===== src/rtl/dbg_scan_ctrl.sv =====
// Debug readout sequencer: walks reg-file/data-memory addresses, assembles 32-bit words byte by byte.
// Optional DBG_SCAN_SKIP_ZERO_EN suppresses all-zero words; each slice takes SETTLE_CYC+1 cycles.
module dbg_scan_ctrl #(
  parameter int ADDR_W     = 5,
  parameter int NUM_SLICES = 4,
  parameter int SETTLE_CYC = 1
) (
  input  logic              clk_i,
  input  logic              reset,
  input  logic              start_i,
  input  logic              abort_i,
  input  logic              mode_i,
  input  logic [ADDR_W-1:0] first_addr_i,
  input  logic [ADDR_W-1:0] last_addr_i,
  output logic              DataOrReg_o,
  output logic [ADDR_W-1:0] address_o,
  output logic [1:0]        vout_addr_o,
  input  logic [7:0]        value_i,
  output logic [31:0]       word_o,
  output logic [ADDR_W-1:0] word_addr_o,
  output logic              word_valid_o,
  input  logic              word_ready_i,
  output logic              busy_o,
  output logic              done_o
);

  typedef enum logic [2:0] {
    S_IDLE,
    S_SETTLE,
    S_CAPTURE,
    S_EMIT,
    S_DONE
  } state_t;

  localparam logic [1:0] LAST_SLICE  = 2'(NUM_SLICES - 1);
  localparam logic [3:0] SETTLE_LAST = 4'(SETTLE_CYC - 1);

  state_t              state_q, state_d;
  logic                dor_q, dor_d;
  logic [ADDR_W-1:0]   addr_q, addr_d;
  logic [ADDR_W-1:0]   last_q, last_d;
  logic [1:0]          vout_q, vout_d;
  logic [31:0]         word_q, word_d;
  logic [ADDR_W-1:0]   waddr_q, waddr_d;
  logic [3:0]          settle_q, settle_d;
  logic                advance;

  // With no settle time the address phase collapses straight into capture.
  function automatic state_t load_state();
    if (SETTLE_CYC == 0) return S_CAPTURE;
    else                 return S_SETTLE;
  endfunction

  always_comb begin
    state_d  = state_q;
    dor_d    = dor_q;
    addr_d   = addr_q;
    last_d   = last_q;
    vout_d   = vout_q;
    word_d   = word_q;
    waddr_d  = waddr_q;
    settle_d = settle_q;
    advance  = 1'b0;

    case (state_q)
      S_IDLE: begin
        if (start_i) begin
          dor_d    = mode_i;
          addr_d   = first_addr_i;
          last_d   = last_addr_i;
          vout_d   = 2'd0;
          settle_d = 4'd0;
          state_d  = load_state();
        end
      end
      S_SETTLE: begin
        if (settle_q == SETTLE_LAST) begin
          settle_d = 4'd0;
          state_d  = S_CAPTURE;
        end else begin
          settle_d = settle_q + 4'd1;
        end
      end
      S_CAPTURE: begin
        word_d[{vout_q, 3'b000} +: 8] = value_i;
        if (vout_q != LAST_SLICE) begin
          vout_d  = vout_q + 2'd1;
          state_d = load_state();
        end else begin
          waddr_d = addr_q;
`ifdef DBG_SCAN_SKIP_ZERO_EN
          if (word_d == 32'h0) advance = 1'b1;
          else                 state_d = S_EMIT;
`else
          state_d = S_EMIT;
`endif
        end
      end
      S_EMIT: begin
        if (word_ready_i) advance = 1'b1;
      end
      S_DONE: begin
        state_d = S_IDLE;
      end
      default: state_d = S_IDLE;
    endcase

    // Word finished (accepted or skipped): end of range or next address.
    if (advance) begin
      if (addr_q == last_q) begin
        state_d = S_DONE;
      end else begin
        addr_d  = addr_q + ADDR_W'(1);
        vout_d  = 2'd0;
        state_d = load_state();
      end
    end

    // Abort wins over every transition; the CPU-facing outputs freeze where they are.
    if (abort_i && (state_q != S_IDLE)) begin
      state_d  = S_IDLE;
      settle_d = 4'd0;
      addr_d   = addr_q;
      vout_d   = vout_q;
    end
  end

  always_ff @(posedge clk_i) begin
    if (!reset) begin
      state_q  <= S_IDLE;
      dor_q    <= 1'b0;
      addr_q   <= '0;
      last_q   <= '0;
      vout_q   <= 2'd0;
      word_q   <= 32'h0;
      waddr_q  <= '0;
      settle_q <= 4'd0;
    end else begin
      state_q  <= state_d;
      dor_q    <= dor_d;
      addr_q   <= addr_d;
      last_q   <= last_d;
      vout_q   <= vout_d;
      word_q   <= word_d;
      waddr_q  <= waddr_d;
      settle_q <= settle_d;
    end
  end

  assign DataOrReg_o  = dor_q;
  assign address_o    = addr_q;
  assign vout_addr_o  = vout_q;
  assign word_o       = word_q;
  assign word_addr_o  = waddr_q;
  assign word_valid_o = (state_q == S_EMIT);
  assign busy_o       = (state_q != S_IDLE);
  assign done_o       = (state_q == S_DONE);

endmodule

===== config.mk =====
export PLATFORM = asap7
export DESIGN_NAME = dbg_scan_ctrl
export DESIGN_NICKNAME = d
export VERILOG_FILES = /design/src/rtl/dbg_scan_ctrl.sv
export SDC_FILE = /design/constraint.sdc
export NUM_CORES = 1
export LEC_CHECK = 0
export BUFFER_PORTS_ARGS = -buffer_cell BUFx2_ASAP7_75t_R
export CAP_MARGIN = 20
export CORE_ASPECT_RATIO = 0.75
export CORE_UTILIZATION = 55
export CORNER = BC
export CTS_CLUSTER_DIAMETER = 15
export DETAILED_ROUTE_END_ITERATION = 6
export HOLD_SLACK_MARGIN = 10.0
export PLACE_DENSITY = 0.92
export SLEW_MARGIN = 20
export SYNTH_ARGS = -nofsm -noshare
export SYNTH_HDL_FRONTEND = slang
export SYNTH_SLANG_ARGS = --single-unit

===== constraint.sdc =====
# times in ps, capacitances in fF
create_clock -name clk_i -period 230 [get_ports clk_i]
set_input_delay 46 -clock clk_i [delete_from_list [all_inputs] [get_ports clk_i]]
set_output_delay 46 -clock clk_i [all_outputs]
set_load 2 [all_outputs]

==> qor.txt, run 1 <==
status = complete, no violations
CTS root buf = BUFx2
Die Width = 11.8 um
H-tree depth = 3
final instance area = 47.1 um2
ranking of synthesized cells by area = DFFHQNx1, OA211x2, NAND2x1
FFs w/ async S/R, synth = 0%
Final Power = 1.01 mW
Avg Inst Size Synth = 0.129 um2
Slew @ Worst Pin = 72.5 ps
final hold vios = 0
Rel. slew slack = 77.3%
wl on M2 = 303 um
flop2flop setup slack = 32 ps
unrepaired setup endpoints after global routing = false
GR Overflow Total = 0
total negative setup slack = 0 ps
crit path max fanout = 7
post-layout minimum cycle time = 216 ps
Yosys cell types = 35
GR Util M3 = 15.4%
placed insts = 418
Iteration-0 DRC Markers = 87
Final ANT Viol Nets = 0
Cell Count, Final, Fillers Out = 434
GR Util M2 = 20.2%
fin util = 69.0%
post-DP HPWL = 587 um
final hold slack = 16.0 ps
WL M4 = 112 um
Crit Path Class = reg -> out
Critical Path AT = 170 ps
Clk Latency, worst-skew pair = 44 ps
cell area after synthesis = 39.6 um2
final slew viol count = 0
Mapped Nets = 332
CP Capture Type = output port
skew final = 3.30 ps
gpl congestion = 0.531
DRC viols = 0
fin nets = 401
via count = 2995
top-area cell type share of the netlist area = 42.0%
Hold WC Path Type = in -> reg
Max VDD drop = 7290 uV
Initial Util = 58.1%
P&R area growth vs syn = 18.9%
row count = 26
first-pass GRT wire length = 1260 um
final setup fails = 0
WL M3 = 333 um
Seq/Total Area, Yosys = 42.0%
setup ws final = 14.4 ps
Ys Warns = 1
Total Routed Length = 790 um
core area = 68.2 um2
Top Usage Layer GRT = M2
Crit path required time = 184 ps
GRT Overall Usage = 8.92%
Pleak = 30.4 nW
area leader, netlist = DFFHQNx1
final worst path period share = 93.7%
setup bufs post-CTS = 0
FMAX = 4640 MHz
cts repair resizes = 0
Max-cap violations = 0
dpl cell area = 45.1 um2
TritonCTS Sinks = 57
Placement Setup Slack = 39.5 ps
Bufs on Longest Clock Path = 2
CTS clock-pin slew for the worst setup and hold paths = 23 ps
Hold Buf Count CTS = 0
largest net degree at the start of global routing = 30
die height = 9.35 um
Die ar. = 110 um2
TritonCTS clock tree = done
via-per-instance ratio = 6.90
vias in the first global route = 2765
Top Ports = 72
ys flop type = DFFHQNx1
share of cells above drive strength 1 = 45.8%
clock buffer count from CTS = 9
WL per Instance = 1.82 um
diodes inserted = 0
First-pass DRT Iterations = 3
PD cells = 21400 mW/mm2
I/O Buffers = 71
M4 GRT Util = 4.94%
CP startpoint kind = flip-flop
Synth Instances = 308
#FFs+latches synth = 57
-- layer usage --
layer,share of wire [%],up-vias
M1,-,1165
M2,38,1562
M3,42,220
M4,14,48
M5,5.1,0
M6,0,0
M7,0,-
-- final timing paths --
check / from / endpoint / cells after the start
setup / recovery: state_q[0] / word_valid_o / 4
setup reg to reg: state_q[2] / address_o[4] / 5
hold reg to reg: address_o[4] / address_o[4] / 1
hold / removal: first_addr_i[3] / address_o[3] / 3
-- kinds of logic (layout without fill, tap and decap cells) --
logic type             Yosys count  after routing  share of synthesized area (%)
AND/OR/NAND/NOR                 89             89                           21.1
XOR/XNOR                         6              6                           2.43
buffers and inverters           84            158                           12.1
AO/OA/AOI/OAI                   72             72                           22.5
flip-flops                      57             57                           42.0
-- synth_stat cells (2+ instances only) --
cell	n
AO221x1	4
AND2x2	5
DFFHQNx1	57
OAI21x1	2
AO22x1	2
OR3x1	10
OR2x2	11
OR4x1	2
AND3x1	6
OA21x2	3
OA31x2	2
OA211x2	45
XNOR2x2	3
INVx1	59
AOI211x1	4
NOR3x1	2
NAND2x1	38
BUFx3	10
XOR2x2	3
BUFx6f	3
AO21x1	4
BUFx2	10
AO32x1	3
AND4x1	6
AND5x1	2
NOR2x1	3
-- placed cells by master, fill, tap and decap left out, drive strengths merged, types with 4 or more instances in the layout --
master and count:
AND2 6, AND3 7, AND4 6, AO21 4
AO221 5, AOI211 4, BUF 96, DFFHQN 57
INV 62, NAND2 38, OA211 45, OR2 12
OR3 10
-- state kept, by name, indices dropped and copies added, names as in the netlist --
name	flops
vout_addr_o	2
DataOrReg_o	1
settle_q	4
word_o	32
address_o	5
last_q	5
word_addr_o	5
state_q	3
-- power by group --
part | switching [mW] | internal, mW | total [mW]
Combinational | 0.115 | 0.115 | 0.230
Clock | 0.149 | 0.197 | 0.346
Sequential | 0.0232 | 0.409 | 0.432
-- layout make-up --
class,instances,area (um2)
inverters,60,2.64
well taps,52,1.52
clock inverters,2,0.146
clock buffers,14,1.84
flip-flops and latches,57,16.6
fillers,355,21.1
repair buffers,82,6.14
multi-input cells,167,18.2
-- critical path, stage by stage (launching register included) --
cell	delay, ps
DFFHQNx1	50
BUFx3	24
INVx1	11
AND3x2	23
BUFx2	16
Note: power is estimated with default switching activity, not from simulation.
==> run 2: changes to the inputs <==
==> config.mk (replaced) <==
export PLATFORM = asap7
export DESIGN_NAME = dbg_scan_ctrl
export DESIGN_NICKNAME = d
export VERILOG_FILES = /design/src/rtl/dbg_scan_ctrl.sv
export SDC_FILE = /design/constraint.sdc
export NUM_CORES = 1
export LEC_CHECK = 0
export CAP_MARGIN = 20
export CORE_ASPECT_RATIO = 1.5
export CORE_UTILIZATION = 60
export CORNER = BC
export CTS_CLUSTER_DIAMETER = 15
export DETAILED_ROUTE_END_ITERATION = 6
export DONT_BUFFER_PORTS = 1
export HOLD_SLACK_MARGIN = 10.0
export PLACE_DENSITY = 0.88
export SLEW_MARGIN = 20
export SYNTH_ARGS = -nofsm -noshare
export SYNTH_HDL_FRONTEND = slang
export SYNTH_SLANG_ARGS = --single-unit
==> qor.txt, run 2 (synthesis results as in run 1) <==
Slew @ Worst Pin = 101 ps
Final ANT Viol Nets = 0
total negative setup slack = 0 ps
worst-path cell with the longest stage delay = DFFHQNx1
core area = 64.0 um2
reg-to-reg critical path endpoint = address_o[4]
CTS clock-pin slew for the worst setup and hold paths = 23 ps
hold depth = 1
Die Width = 8.63 um
critical path, cell by cell = NAND3x1 -> NAND2x1 -> AND2x2 -> AO32x1 -> AOI211x1
Die ar. = 103 um2
Hold Buf Count CTS = 18
H-tree depth = 3
DRC viols = 0
P&R area growth vs syn = 9.09%
GRT Overall Usage = 8.93%
clock buffer count from CTS = 9
Iteration-0 DRC Markers = 62
final hold slack = 13.3 ps
WL per Instance = 1.87 um
post-layout minimum cycle time = 208 ps
diodes inserted = 0
post-DP HPWL = 527 um
Bufs on Longest Clock Path = 2
CP Capture Type = flip-flop
unrepaired setup endpoints after global routing = false
crit path capture = address_o[4]
First-pass DRT Iterations = 3
TritonCTS clock tree = done
Max VDD drop = 5190 uV
Critical Path Source = state_q[1]
I/O Buffers = 0
Max-cap violations = 0
Top Ports = 72
fin util = 67.5%
Rel. slew slack = 68.4%
first-pass GRT wire length = 1140 um
GR Overflow Total = 0
Hold WC Path Type = in -> reg
Crit path largest cell delay = 59 ps
Critical Path Stages = 5
final slew viol count = 0
final setup fails = 0
CP delay by family, top = simple AND/OR/NAND/NOR gates
CP startpoint kind = flip-flop
reg2reg path depth = 5
CTS root buf = BUFx2
status = complete, no violations
placed insts = 363
Crit path required time = 264 ps
Critical Path AT = 242 ps
Total Routed Length = 746 um
gpl congestion = 0.553
commonest non-fill, non-tap cell in the layout = INVx1
final hold vios = 0
PD cells = 21500 mW/mm2
via count = 2678
largest net degree at the start of global routing = 48
most frequent cells in the layout = INVx1, DFFHQNx1, OA211x2
vias in the first global route = 2447
row count = 36
Final Power = 0.928 mW
TritonCTS Sinks = 57
cts repair resizes = 0
share of cells above drive strength 1 = 36.5%
Cell Count, Final, Fillers Out = 398
skew final = 2.92 ps
Clk Latency, worst-skew pair = 45 ps
Worst Path Buf+Inv = 0
setup bufs post-CTS = 0
final worst path period share = 90.6%
die height = 12.0 um
reg-to-reg startpoint = state_q[1]
crit path max fanout = 13
Crit Path Class = reg -> reg
max reg flops = 32
Pleak = 26.3 nW
flop2flop setup slack = 22 ps
fin nets = 345
via-per-instance ratio = 6.73
FMAX = 4800 MHz
Initial Util = 61.9%
-- run 2: cell count changes in the layout (fill, tap and decap cells not counted) --
| cell | before | now |
|---|---|---|
| INVx3 | 2 | 3 |
| BUFx4f | 2 | 3 |
| BUFx24 | 2 | 1 |
| BUFx3 | 11 | 7 |
| BUFx2 | 81 | 28 |
-- run 2: area by class of cell --
type | instances | area [um2]
tap | 72 | 2.10
clock inverter | 3 | 0.219
inverter | 60 | 2.64
multi-input combinational | 167 | 18.2
clock buffer | 13 | 1.44
timing repair buffer | 26 | 2.00
sequential | 57 | 16.6
fill | 346 | 20.8
-- run 2: per-layer routing --
layer / vias up / global-route usage (%) / wire, um
M6: 0 / 0 / 0
M7: - / 0 / 0
M3: 159 / 18.5 / 368
M4: 46 / 3.34 / 65
M1: 1053 / - / -
M2: 1420 / 16.9 / 261
M5: 0 / 5.11 / 50
-- run 2: worst min path at each step --
stage          slack [ps]              to       startpoint
2_1_floorplan          46    address_o[4]     address_o[4]
3_3_place_gp           49    address_o[2]     address_o[2]
3_5_place_dp           50    address_o[3]  first_addr_i[3]
4_1_cts                11  word_addr_o[4]            reset
5_1_grt                 9  word_addr_o[3]            reset
6_report               13  word_addr_o[3]            reset
-- run 2: metrics by stage --
stage | instance area, um2 | setup WS (ps)
3_3_place_gp | 40.2 | 28.0
2_1_floorplan | 39.6 | 46.0
4_1_cts | 43.1 | 24.3
6_report | 43.2 | 21.6
3_5_place_dp | 40.2 | 24.2
5_1_grt | 43.2 | 16.8
-- run 2: power by group --
part,switching [mW],internal [mW]
sequential,0.0257,0.409
clock,0.146,0.147
combinational,0.103,0.0963
total,0.275,0.653
-- run 2: worst reg2reg max path: cells and delay by family (launching register included) --
kind / cells / stage delay (ps)
AOI/OAI and AO/OA: 2 / 34
and+or+nand+nor: 3 / 104
DFF: 1 / 59
